**config.mk**
```make
export PLATFORM = ihp-sg13g2
export DESIGN_NAME = serial_tx_arbiter
export DESIGN_NICKNAME = d
export VERILOG_FILES = /design/src/rtl/serial_pkg.sv /design/src/rtl/serial_tx_shifter.sv /design/src/rtl/serial_tx_arbiter.sv
export SDC_FILE = /design/constraint.sdc
export NUM_CORES = 1
export LEC_CHECK = 0
export BUFFER_PORTS_ARGS = -buffer_cell sg13g2_buf_2
export CAP_MARGIN = 15
export CORE_UTILIZATION = 45
export DETAILED_ROUTE_END_ITERATION = 7
export GPL_TIMING_DRIVEN = 0
export PLACE_DENSITY = 0.77
export SYNTH_ARGS = -nofsm -noshare
export SYNTH_HDL_FRONTEND = slang
export SYNTH_SLANG_ARGS = --single-unit
```
**constraint.sdc**
```tcl
create_clock -name clk -period 2.29 [get_ports clk]
set_input_delay 0.229 -clock clk [delete_from_list [all_inputs] [get_ports clk]]
set_output_delay 0.229 -clock clk [all_outputs]
set_load 0.01 [all_outputs]
```
**src/rtl/serial_pkg.sv**
```systemverilog
`default_nettype none
// ============================================================================
//  Module      : serial_pkg
//  Description : Shared types, constants and the round-robin pick helper for
//                the serial transmit arbiter and its bit shifter.
//                Optional feature macro: TX_PARITY_EN (adds an odd parity bit).
//  Revision    : 1.0 - initial release
// ============================================================================
package serial_pkg;

    typedef enum logic [2:0] {
        IDLE   = 3'd0,
        START  = 3'd1,
        DATA   = 3'd2,
        PARITY = 3'd3,
        STOP   = 3'd4
    } tx_state_t;

    localparam logic START_BIT = 1'b0;
    localparam logic STOP_BIT  = 1'b1;
    localparam int   DATA_BITS = 8;

    // Widest request vector rr_pick accepts; callers zero-extend into it.
    localparam int   MAX_REQ   = 32;

    // First index i with req[i]=1, scanning upward from ptr and wrapping at n.
    // Returns ptr when nothing is requesting; callers qualify with |req.
    function automatic int unsigned rr_pick(input logic [MAX_REQ-1:0] req,
                                            input int unsigned        ptr,
                                            input int unsigned        n);
        int unsigned idx;
        logic        found;
        rr_pick = ptr;
        found   = 1'b0;
        for (int unsigned k = 0; k < MAX_REQ; k++) begin
            if (k < n) begin
                idx = (ptr + k) % n;
                if (!found && req[idx[4:0]]) begin
                    rr_pick = idx;
                    found   = 1'b1;
                end
            end
        end
    endfunction

endpackage
`default_nettype wire

```
**src/rtl/serial_tx_shifter.sv**
```systemverilog
`default_nettype none
// ============================================================================
//  Module      : serial_tx_shifter
//  Description : Bit-level datapath of the serial transmitter. Holds the byte
//                shift register, the 3-bit data-bit counter, the per-bit cycle
//                counter and the registered tx line. Driven by the arbiter FSM
//                through a load strobe plus its current and next state.
//                With TX_PARITY_EN defined it also latches the odd parity bit.
//  Ports       : clk, rst       - clock, synchronous active-high reset
//                i_load         - capture i_byte at this edge (new frame)
//                i_byte         - byte to be framed
//                i_state        - FSM state for the current cycle
//                i_state_nxt    - FSM state for the next cycle (selects tx)
//                o_bit_end      - last cycle of the current serial bit
//                o_last_bit     - data bit 7 is on the line
//                o_tx           - registered serial output
//  Revision    : 1.0 - initial release
// ============================================================================
module serial_tx_shifter
    import serial_pkg::*;
#(
    parameter int BIT_CYCLES = 1
) (
    input  logic       clk,
    input  logic       rst,
    input  logic       i_load,
    input  logic [7:0] i_byte,
    input  tx_state_t  i_state,
    input  tx_state_t  i_state_nxt,
    output logic       o_bit_end,
    output logic       o_last_bit,
    output logic       o_tx
);

    localparam int c_CYC_W = $clog2(BIT_CYCLES + 1);

    logic [c_CYC_W-1:0] r_cyc;
    logic [2:0]         r_bit;
    logic [7:0]         r_sh;
    logic [7:0]         w_sh_nxt;
    logic               w_shift;
`ifdef TX_PARITY_EN
    logic               r_par;
`endif

    assign o_bit_end  = (r_cyc == c_CYC_W'(BIT_CYCLES - 1));
    assign o_last_bit = (r_bit == 3'(DATA_BITS - 1));
    assign w_shift    = (i_state == DATA) && o_bit_end;

    // Next shift-register contents; tx for a DATA cycle is taken from its LSB
    // so the line and the register advance on the same edge.
    always_comb begin
        w_sh_nxt = r_sh;
        if (i_load) begin
            w_sh_nxt = i_byte;
        end else if (w_shift) begin
            w_sh_nxt = {1'b0, r_sh[7:1]};
        end
    end

    always_ff @(posedge clk) begin
        if (rst) begin
            r_cyc <= '0;
            r_bit <= '0;
            r_sh  <= '0;
            o_tx  <= STOP_BIT;
`ifdef TX_PARITY_EN
            r_par <= 1'b0;
`endif
        end else begin
            // Counter restarts at every bit boundary so it never wraps mid-bit.
            if ((i_state == IDLE) || o_bit_end) begin
                r_cyc <= '0;
            end else begin
                r_cyc <= r_cyc + c_CYC_W'(1);
            end

            if (i_load) begin
                r_bit <= '0;
            end else if (w_shift) begin
                r_bit <= r_bit + 3'd1;
            end

            r_sh <= w_sh_nxt;

`ifdef TX_PARITY_EN
            if (i_load) begin
                r_par <= ~^i_byte;
            end
`endif

            case (i_state_nxt)
                START:   o_tx <= START_BIT;
                DATA:    o_tx <= w_sh_nxt[0];
`ifdef TX_PARITY_EN
                PARITY:  o_tx <= r_par;
`endif
                default: o_tx <= STOP_BIT;
            endcase
        end
    end

endmodule
`default_nettype wire

```
**src/rtl/serial_tx_arbiter.sv**
```systemverilog
`default_nettype none
// ============================================================================
//  Module      : serial_tx_arbiter
//  Description : Round-robin arbiter sharing one serial tx line among N_REQ
//                byte requesters. Each granted byte is sent as start bit,
//                8 data bits LSB first, optional odd parity bit, stop bit.
//                Optional feature macro: TX_PARITY_EN (11-bit frames).
//  Ports       : clk    - clock
//                reset  - synchronous active-high reset
//                req    - [N_REQ] byte pending per requester
//                data   - [8*N_REQ] requester i byte on data[8i+7:8i]
//                grant  - [N_REQ] one-cycle one-hot capture pulse
//                owner  - index of the current/last frame owner
//                busy   - high for every cycle of a frame
//                tx     - registered serial line, idles high
//  Revision    : 1.0 - initial release
// ============================================================================
module serial_tx_arbiter
    import serial_pkg::*;
#(
    parameter int N_REQ      = 4,
    parameter int BIT_CYCLES = 1
) (
    input  logic                     clk,
    input  logic                     reset,
    input  logic [N_REQ-1:0]         req,
    input  logic [8*N_REQ-1:0]       data,
    output logic [N_REQ-1:0]         grant,
    output logic [$clog2(N_REQ)-1:0] owner,
    output logic                     busy,
    output logic                     tx
);

    localparam int c_OWNER_W = $clog2(N_REQ);

    tx_state_t              r_state;
    tx_state_t              w_state_nxt;
    logic [c_OWNER_W-1:0]   r_ptr;
    logic [c_OWNER_W-1:0]   w_winner;
    logic [MAX_REQ-1:0]     w_req_ext;
    logic [7:0]             w_byte;
    logic                   w_any_req;
    logic                   w_load;
    logic                   w_bit_end;
    logic                   w_last_bit;

    assign w_any_req = |req;
    assign w_req_ext = MAX_REQ'(req);
    assign w_winner  = c_OWNER_W'(rr_pick(w_req_ext, 32'(r_ptr), 32'(N_REQ)));

    // Capture happens from IDLE, or on the final stop-bit cycle so that a
    // waiting requester starts its frame with no idle bit in between.
    assign w_load = w_any_req &&
                    ((r_state == IDLE) || ((r_state == STOP) && w_bit_end));

    always_comb begin
        w_byte = '0;
        for (int i = 0; i < N_REQ; i++) begin
            if (w_winner == c_OWNER_W'(i)) begin
                w_byte = data[8*i +: 8];
            end
        end
    end

    always_comb begin
        w_state_nxt = r_state;
        case (r_state)
            IDLE: begin
                if (w_any_req) w_state_nxt = START;
            end
            START: begin
                if (w_bit_end) w_state_nxt = DATA;
            end
            DATA: begin
                if (w_bit_end && w_last_bit) begin
`ifdef TX_PARITY_EN
                    w_state_nxt = PARITY;
`else
                    w_state_nxt = STOP;
`endif
                end
            end
`ifdef TX_PARITY_EN
            PARITY: begin
                if (w_bit_end) w_state_nxt = STOP;
            end
`endif
            STOP: begin
                if (w_bit_end) w_state_nxt = w_any_req ? START : IDLE;
            end
            default: w_state_nxt = IDLE;
        endcase
    end

    always_ff @(posedge clk) begin
        if (reset) begin
            r_state <= IDLE;
            r_ptr   <= '0;
            grant   <= '0;
            owner   <= '0;
            busy    <= 1'b0;
        end else begin
            r_state <= w_state_nxt;
            grant   <= '0;
            if (w_load) begin
                grant <= N_REQ'(1) << w_winner;
                owner <= w_winner;
                busy  <= 1'b1;
                // Next scan starts just past the winner.
                r_ptr <= (w_winner == c_OWNER_W'(N_REQ - 1)) ?
                         '0 : (w_winner + c_OWNER_W'(1));
            end else if (w_state_nxt == IDLE) begin
                busy  <= 1'b0;
            end
        end
    end

    serial_tx_shifter #(
        .BIT_CYCLES (BIT_CYCLES)
    ) u_shifter (
        .clk         (clk),
        .rst         (reset),
        .i_load      (w_load),
        .i_byte      (w_byte),
        .i_state     (r_state),
        .i_state_nxt (w_state_nxt),
        .o_bit_end   (w_bit_end),
        .o_last_bit  (w_last_bit),
        .o_tx        (tx)
    );

endmodule
`default_nettype wire

```
### Word-level counts from Yosys, hierarchy flattened

Index checks and enable logic that the tools add are counted.

| storage, ports and cells | value |
|---|---|
| output and inout port bits | 8 |
| bits in registers | 25 |

| operators by class | value |
|---|---|
| muxes and demuxes | 30 |
| shift operators | 1 |
| equal/unequal tests | 9 |
| add/sub/neg operators | 6 |
| bitwise logic cells | 2 |
| $lt $le $gt $ge | 4 |
| reduce and logical (&&, ||, !) cells | 21 |

Operator list:

| operator | number |
|---|---|
| $mux W8 | 6 |
| $lt A2 B6 Y1 const B | 4 |
| $mux W3 | 4 |
| $pmux W3 S4 | 1 |
| $mux W1 | 10 |
| $bmux W1 S2 | 4 |
| $mux W2 | 4 |
| $logic_and A1 B1 Y1 | 7 |
| $eq A3 B1 Y1 const B | 2 |
| $eq A3 B2 Y1 const B | 2 |
| $eq A3 B3 Y1 const B | 2 |
| $logic_not A3 Y1 | 2 |
| $reduce_or A2 Y1 | 3 |
| $add A2 B1 Y2 const B | 2 |
| $add A2 B2 Y2 const B | 2 |
| $eq A2 B2 Y1 const B | 2 |
| $reduce_bool A2 Y1 | 2 |
| $reduce_or A4 Y1 | 1 |
| $shl A1 B2 Y4 const A | 1 |
| $add A3 B1 Y3 const B | 1 |
| $logic_not A1 Y1 | 3 |
| $eq A2 B1 Y1 const B | 1 |
| $logic_not A2 Y1 | 1 |
| $logic_or A1 B1 Y1 | 2 |
| 3 further kinds | 4 |

### Longest topological paths before layout

Gate-level depths: netlist of run 1.

| logic depth | value |
|---|---|
| word-level depth | 19 |
| gate-level depth with buffers | 8 |
| gate-level depth less buffers | 6 |

### Hierarchy

From an unflattened synthesis of run 1, not the netlist that was laid out.

| unflattened totals | value |
|---|---|
| cells, all modules | 157 |
| area total of the unflattened synthesis | 2743.4 µm² |

By module, submodules not included:

| module | cells each | times used | area an instance (µm²) | sequential area each (µm²) |
|---|---|---|---|---|
| serial_tx_arbiter | 85 | 1 | 1484.2 | 587.9 |
| serial_tx_shifter | 72 | 1 | 1259.2 | 636.9 |

### Least setup slack after synthesis of run 1

OpenSTA, ideal clock, no wires.

| timing path | value |
|---|---|
| kind | input to register |
| start point | in req[2] |
| end point | reg u_shifter.r_sh[0] |
| data arrival time | 959 ps |
| slack | 1210 ps |
| path buffers | 2 |
| stages on the path | 8 |
| cells stage by stage | nor2b_1 > o21ai_1 > nand4_1 > buf_4 > buf_8 > mux2_1 > a22oi_1 > nand2_1 |

| between the ends | value |
|---|---|
| longest elaborated chain between the ends | 18 |
| elaborated cells between the ends (all ways) | 31 |

RTL lines:

| element | line | source |
|---|---|---|
| start: declaration | serial_tx_arbiter.sv:26 | `input logic [N_REQ-1:0] req,` |
| $bmux W1 S2 | serial_pkg.sv:38 | `if (!found && req[idx[4:0]]) begin` |
| $mux W1 (not written as such) | serial_pkg.sv:38 |  |
| $mux W1 | serial_pkg.sv:38 |  |
| $logic_not A1 Y1 | serial_pkg.sv:38 |  |
| $logic_and A1 B1 Y1 | serial_pkg.sv:38 |  |
| $mux W1 | serial_pkg.sv:38 |  |
| $logic_not A1 Y1 | serial_pkg.sv:38 |  |
| $logic_and A1 B1 Y1 | serial_pkg.sv:38 |  |
| $mux W1 | serial_pkg.sv:38 |  |
| $logic_not A1 Y1 | serial_pkg.sv:38 |  |
| $logic_and A1 B1 Y1 | serial_pkg.sv:38 |  |
| $mux W2 | serial_pkg.sv:38 |  |
| $logic_not A2 Y1 | serial_tx_arbiter.sv:59 | `if (w_winner == c_OWNER_W'(i)) begin` |
| $mux W8 (4 in series) | serial_tx_arbiter.sv:59 |  |
| $mux W8 * | serial_tx_shifter.sv:54 | `if (i_load) begin` |
| end signal: assignment | serial_tx_shifter.sv:84 | `r_sh <= w_sh_nxt;` |
| end: declaration | serial_tx_shifter.sv:39 | `logic [7:0] r_sh;` |

Mark *: on every way between the ends. The rest lies on a longest branch, timed or not. The select of a mux whose other input is x is not followed.
A chain may end at the register's enable or synchronous reset.

### Worst setup path after layout of run 1

| timing path | value |
|---|---|
| start point | reg r_ptr[1] |
| end point | reg u_shifter.r_sh[3] |

| between the ends | value |
|---|---|
| longest elaborated chain between the ends | 18 |
| elaborated cells between the ends (all ways) | 32 |

RTL lines:

| element | line | source |
|---|---|---|
| start: declaration | serial_tx_arbiter.sv:38 | `logic [c_OWNER_W-1:0] r_ptr;` |
| start signal: assignment | serial_tx_arbiter.sv:110 | `r_ptr <= (w_winner == c_OWNER_W'(N_REQ - 1)) ?` |
| parallel branches: the longest is 11 deep, another holds $add A2 B1 Y2 | n/a |  |
| $mux W2 * | serial_pkg.sv:38 |  |
| $logic_not A2 Y1 | serial_tx_arbiter.sv:59 |  |
| $mux W8 (3 in series) | serial_tx_arbiter.sv:59 |  |
| $mux W8 * | serial_tx_arbiter.sv:59 |  |
| $mux W8 * | serial_tx_shifter.sv:54 |  |

Every way passes the cells marked *. The select of a mux whose other input is x is not followed.

==> metrics.md, run 1 <==
| Metric | Value |
|---|---|
| Clock transition at the registers of the reported paths | 0.05 ns |
| Max-fanout violation count | 0 |
| Post-synthesis instance area | 2607 sq um |
| Diodes inserted | 0 |
| Sink Count | 25 |
| Vias in the first global route | 1406 |
| Num ports | between 40 and 50 |
| WL/cell | approximately 23 um |
| Crit path largest cell delay | approximately 0.25 ns |
| Detail Route Antenna Nets | 0 |
| FF-to-FF Start | r_ptr[1] |
| CTS Hold Bufs | 0 |
| Crit start category | register |
| RSZ-0062 raised after global routing | false |
| Vias | approximately 1300 |
| TNS Setup | 0 ns |
| Worst r2r dst | u_shifter.r_sh[3] |
| DRT Pass-1 Iters | 4 |
| Tap Cells | 0 |
| Worst-Margin Slew | 0.2536 ns |
| Layout Nets | 270 |
| Initial Util | 0.4787 |
| Critical path arrival | 1.46 ns |
| Initial antenna violation count | 0 |
| Post-DP HPWL | 4396 um |
| Core Region | approximately 5400 sq um |
| Clk buf depth | 2 |
| Crit. End Element | register |
| Min-delay worst type | input pin to register |
| Die Span Y | roughly 110 um |
| Final core utilization | 0.6126 |
| WL final | 5349 um |
| First-pass GRT wire length | 8697 um |
| Worst Skew | 0.004259 ns |
| Row count | 19 |
| Status | finished clean |
| Die W | 111.1 um |
| Worst EP required | approximately 2.4 ns |
| CP top delay family | simple AND/OR/NAND/NOR gates |
| Global route total overflow | 0 |
| Final number of hold-violating endpoints | 0 |
| Die area | 12350 sq um |
| Slew Limit Fails | 0 |
| Max_cap viols | 0 |
| Slew HR | 0.8988 |
| Levels on crit path | 8 |
| Cell variety after synth | 31 |
| HP Start | reset |
| Share of layout cells above drive strength 1 | 0.2446 |
| Pin count of the biggest net entering global routing | 9 |
| Worst hold stages | 3 |
| Cell Pwr Density | around 320 nW/um^2 |
| Area Growth Syn to Fin | 27.97% |
| H-tree levels | 2 |
| CP Buf/Inv Count | 2 |
| Detailed router's first-iteration violation count | 55 |
| Setup repair bufs after CTS | 0 |
| Period utilization | 0.6085 |
| CP Cell Sequence | or2_1 > o21ai_1 > o21ai_1 > buf_2 > buf_1 > and3_1 > a22oi_1 > o21ai_1 |
| Max VDD drop | 3.369 mV |
| Power Total | 1.071 mW |
| Leakage power | 145.2 nW |
| Final Setup Violations | 0 |
| Reg2reg path depth | 8 |
| Final Critical Period | 1.393 ns |
| Max Fclk | 0.7177 GHz |
| Hold Path End | u_shifter.o_tx |
| Worst skew pair latency | 0.19 ns |
| Worst-path fanout max | 8 |
| Root Driver | buf_4 |
| Critical path class | register to register |
| DRC | 0 |
| Cells after Synth | roughly 150 |
| Num CTS Buffers | 5 |
| Post-synthesis sequential area ratio | 0.4698 |
| Crit-path most repeated cell | o21ai_1 |
| Register bit total from synthesis | 25 |
| Reg2reg setup slack | 0.90 ns |
| GRT Total Usage | 0.06344 |
| Synth warn | 1 |
| CTS tree | built |
| DR vias/cell | approximately 5.4 |
| Routability cong. | 0.5492 |
| Slowest cell on the critical path | dfrbpq_1 |
| Post_cts resized | 0 |
| Syn_area_per_cell | 17.62 sq um |
| # port buffers | between 40 and 50 |
-- worst register-to-register path: stages, from the launching register on --
cell      delay, ns
dfrbpq_1       0.25
or2_1          0.11
o21ai_1        0.06
o21ai_1        0.09
buf_2          0.12
buf_1          0.23
and3_1         0.24
a22oi_1        0.11
o21ai_1        0.05
-- flip-flops by register name, summed over array words and instances (netlist names) --
name             count
busy                 1
grant                4
owner                2
r_ptr                2
r_state              3
u_shifter.o_tx       1
u_shifter.r_bit      3
u_shifter.r_cyc      1
u_shifter.r_sh       8
-- through the flow --
stage | setup slack [ns] | std cells | hold WS [ns] | cell area, sq um
finish | 0.8966 | 233 | 0.2436 | 3337
global route | 0.7502 | 233 | 0.2700 | 3337
CTS | 0.8783 | 233 | 0.2463 | 3337
detailed placement | 0.7680 | 225 | 0.3049 | 3248
global placement | 0.9829 | 217 | 0.2933 | 3190
floorplan | 1.210 | 172 | 0.2850 | 2781
-- cell type report --
cell class	instances	area [sq um]
clock inverter	3	16.33
fill	308	2110
clock buffer	5	72.58
multi-input combinational	109	1257
sequential	25	1225
buffer	9	94.35
tie	26	188.7
timing repair buffer	53	466.3
inverter	3	16.33
-- cells in the mapped netlist --
library cell / instances / area share
xor2_1: 2 / 0.011
tiehi: 1 / 0.0028
nor2b_1: 9 / 0.031
or2_1: 2 / 0.0070
nand2b_1: 3 / 0.010
nor4_1: 2 / 0.0084
and3_1: 1 / 0.0049
tielo: 1 / 0.0028
o21ai_1: 12 / 0.042
nand3b_1: 2 / 0.0097
a21o_1: 1 / 0.0049
buf_4: 1 / 0.0056
xnor2_1: 2 / 0.011
a22oi_1: 9 / 0.037
nor3_2: 2 / 0.013
dfrbpq_1: 25 / 0.47
mux4_1: 6 / 0.088
mux2_1: 5 / 0.035
or3_1: 2 / 0.0097
a21oi_1: 11 / 0.038
buf_1: 4 / 0.011
nand2_1: 12 / 0.033
nand4_1: 2 / 0.0084
nor2_1: 9 / 0.025
nor3_1: 7 / 0.024
or4_1: 1 / 0.0056
buf_2: 3 / 0.010
and2_1: 4 / 0.014
inv_1: 3 / 0.0063
buf_8: 1 / 0.0090
nand3_1: 3 / 0.010
-- cell families (layout without fill, tap and decap cells) --
kind of cell | count (synthesis) | count (layout) | synth area share
buf+inv | 12 | 73 | 0.04246
xor+xnor | 4 | 4 | 0.02227
simple gates | 61 | 61 | 0.2151
flops | 25 | 25 | 0.4698
other cells | 2 | 26 | 0.005568
compound gates | 33 | 33 | 0.1224
mux | 11 | 11 | 0.1225
-- routing by layer --
metal   vias to the layer above  global-route usage  routed length, um
Metal5                        -                   0                  0
Metal4                        0            0.001167                 60
Metal3                       13             0.09176               2169
Metal2                      540              0.1711               3119
Metal1                      700                   -                  -
-- where the power goes --
group	internal, mW	switching (mW)	total, mW
sequential	0.645	0.0154	0.660
combinational	0.127	0.106	0.233
clock	0.0846	0.0929	0.178
-- cells in the final DEF, fill, tap and decap left out, types with 7 or more instances in the layout --
master,netlist,routed
o21ai_1,12,12
nor2_1,9,9
nand2_1,12,12
a21oi_1,11,11
dfrbpq_1,25,25
buf_2,3,48
buf_1,4,12
a22oi_1,9,9
tiehi,1,25
nor3_1,7,7
nor2b_1,9,9
-- how the worst max path moves through the flow --
stage / from / end
after CTS: r_ptr[1] / u_shifter.r_sh[3]
final: r_ptr[1] / u_shifter.r_sh[3]
after global placement: req[2] / u_shifter.r_sh[3]
after floorplan: req[2] / u_shifter.r_sh[0]
after detailed placement: req[2] / u_shifter.r_sh[0]
after global routing: r_ptr[1] / u_shifter.r_sh[3]
Power figures use the tool's default switching activity.
==> run 2, diff against run 1 <==
==> constraint.sdc (replaced) <==
create_clock -name clk -period 1.4 [get_ports clk]
set_input_delay 0.14 -clock clk [delete_from_list [all_inputs] [get_ports clk]]
set_output_delay 0.14 -clock clk [all_outputs]
set_load 0.01 [all_outputs]
==> run 2 against run 1 <==
Sequential power up 64%. Setup slack worse by 0.78 ns. Register-to-register slack worse by 0.78 ns. Routed wire length up 0.43%. Critical path type unchanged.
==> metrics.md, run 2 (synthesized netlist as in run 1, its figures left out) <==
| Metric | Value |
|---|---|
| Initial antenna violation count | 0 |
| Setup repair bufs after CTS | 0 |
| Pin count of the biggest net entering global routing | 9 |
| Final Setup Violations | 0 |
| Clock share of power | 0.167 |
| Min-delay worst type | input pin to register |
| Max VDD drop | between 6 and 7 mV |
| Worst EP required | 1.46 ns |
| Critical path endpoint | u_shifter.r_sh[3] |
| Register bank with the most flops | u_shifter.r_sh |
| Leakage power | 144.4 nW |
| Final number of hold-violating endpoints | 0 |
| Crit start category | register |
| Internal power | 1.404 mW |
| RSZ-0062 raised after global routing | true |
| First-pass GRT wire length | 8690 um |
| Slowest cell on the critical path | dfrbpq_1 |
| DRC | 0 |
| WL final | 5372 um |
| Die W | approximately 110 um |
| Clk buf depth | 2 |
| Most frequent cells in the layout | buf_2 (50), tiehi (25), dfrbpq_1 (24), nand2_1 (12), o21ai_1 (12) |
| Period utilization | 0.9184 |
| Num ports | 46 |
| Finished Layout Cells | 233 |
| Die Span Y | 111.1 um |
| Reg2reg setup slack | 0.11 ns |
| Detail Route Antenna Nets | 0 |
| Reg2reg path depth | 8 |
| Post-DP HPWL | 4396 um |
| Critical path class | register to register |
| CP Cell Sequence | buf_1 > buf_1 > or3_1 > buf_2 > buf_1 > nor3_2 > a22oi_1 > o21ai_1 |
| Worst skew pair latency | 0.19 ns |
| Switch share | 0.2014 |
| CTS Hold Bufs | 0 |
| Vias in the first global route | 1406 |
| Tap Cells | 0 |
| Crit. End Element | register |
| H-tree levels | 2 |
| Worst-path fanout max | 8 |
| Worst-Margin Slew | ~0.24 ns |
| Share of layout cells above drive strength 1 | 0.2661 |
| Status | finished clean |
| Root Driver | buf_4 |
| DRT Pass-1 Iters | 4 |
| Crit-path most repeated cell | buf_1 |
| Critical path arrival | 1.35 ns |
| Num CTS Buffers | 5 |
| Commonest non-fill, non-tap cell in the layout | buf_2 |
| Top flop regs | u_shifter.r_sh (8), grant (4) |
| Clock transition at the registers of the reported paths | roughly 0.050 ns |
| Sequential share of power | 0.615 |
| Global route total overflow | 0 |
| Initial Util | 0.4787 |
| Max Fclk | between 0.7 and 0.8 GHz |
| CTS tree | built |
| # port buffers | 45 |
| Sink Count | 25 |
| Crit path largest cell delay | 0.19 ns |
| Gate power share | 0.219 |
| Slew Limit Fails | 0 |
| Fill cells | 306 |
| Final core utilization | 0.6159 |
| Slew HR | 0.9029 |
| Diodes inserted | 0 |
| Dpl cells | 225 |
| Routability cong. | ~0.55 |
| Area Growth Syn to Fin | 28.67% |
| Die area | approximately 12000 sq um |
| Detailed router's first-iteration violation count | 71 |
| Core Region | 5447 sq um |
| Layout Nets | 270 |
| CP startpoint | r_state[0] |
| Max-fanout violation count | 0 |
| Cell Pwr Density | 524.2 nW/um^2 |
| WL/cell | 23.06 um |
| Max_cap viols | 0 |
| Psw | 0.3543 mW |
| Worst Skew | roughly 0.0053 ns |
| Worst r2r dst | u_shifter.r_sh[3] |
| Final Critical Period | 1.286 ns |
| DR vias/cell | 5.446 |
| Row count | 19 |
| GRT Total Usage | 0.06335 |
| Max reg flops | 8 |
| FF-to-FF Start | r_state[0] |
| Vias | around 1300 |
[run 2: cell type report]
class	count	area, sq um	area share
plain buffers	9	94.35	0.02812
clock buffers	5	72.58	0.02163
clock inverters	3	16.33	0.004867
inverters	3	16.33	0.004867
multi-input cells	109	1270	0.3786
flip-flops and latches	25	1227	0.3656
tie cells	26	188.7	0.05625
repair buffers	53	469.9	0.1401
[run 2: worst min-delay path by stage]
stage | from | slack (ns) | end | depth (start not counted)
after floorplan | reset | 0.26 | u_shifter.o_tx | 2
after global placement | owner[1] | 0.29 | owner[1] | 2
after detailed placement | owner[1] | 0.30 | owner[1] | 2
after CTS | reset | 0.16 | u_shifter.o_tx | 3
after global routing | reset | 0.18 | u_shifter.o_tx | 3
final | reset | 0.16 | u_shifter.o_tx | 3
[run 2: power by group through the flow]
stage / Combinational (mW) / Sequential [mW] / Clock [mW]
CTS: 0.383 / 1.08 / 0.302
floorplan: 0.262 / 1.09 / 0
detailed placement: 0.380 / 1.09 / 0
global route: 0.422 / 1.09 / 0.329
finish: 0.384 / 1.08 / 0.293
global placement: 0.360 / 1.09 / 0
[run 2: repair_timing]
| item | 4_1_cts | 5_1_grt |
|---|---|---|
| setup endpoints to repair | 1 | 9 |
| resized for setup | 1 | 4 |
| pin swaps | 0 | 0 |
[run 2: per-layer routing]
layer / part of all wire / vias to the layer above / global-route usage / wire length [um]
Metal3: 0.41 / 27 / 0.09176 / 2190
Metal5: 0 / - / 0 / 0
Metal4: 0.030 / 0 / 0.001167 / 162
Metal1: - / 699 / - / -
Metal2: 0.56 / 543 / 0.1708 / 3018
[run 2: worst max-delay path, delay by kind of cell, from the launching register on]
family | cells | cell delay [ns]
and+or+nand+nor | 2 | 0.34
AOI/OAI and AO/OA | 2 | 0.16
DFF | 1 | 0.19
buffers and inverters | 4 | 0.47
[run 2: stage by stage]
step / hold slack, ns / TNS (ns) / worst slack [ns] / area, sq um / total power, mW
5_1_grt: 0.1810 / -0.004527 / -0.004527 / 3355 / 1.836
2_1_floorplan: 0.2610 / 0 / 0.3380 / 2781 / 1.354
6_report: 0.1571 / 0 / 0.1142 / 3355 / 1.759
3_3_place_gp: 0.2933 / 0 / 0.1567 / 3190 / 1.452
4_1_cts: 0.1573 / 0 / 0.01699 / 3339 / 1.765
3_5_place_dp: 0.3049 / -0.06570 / -0.03298 / 3248 / 1.473
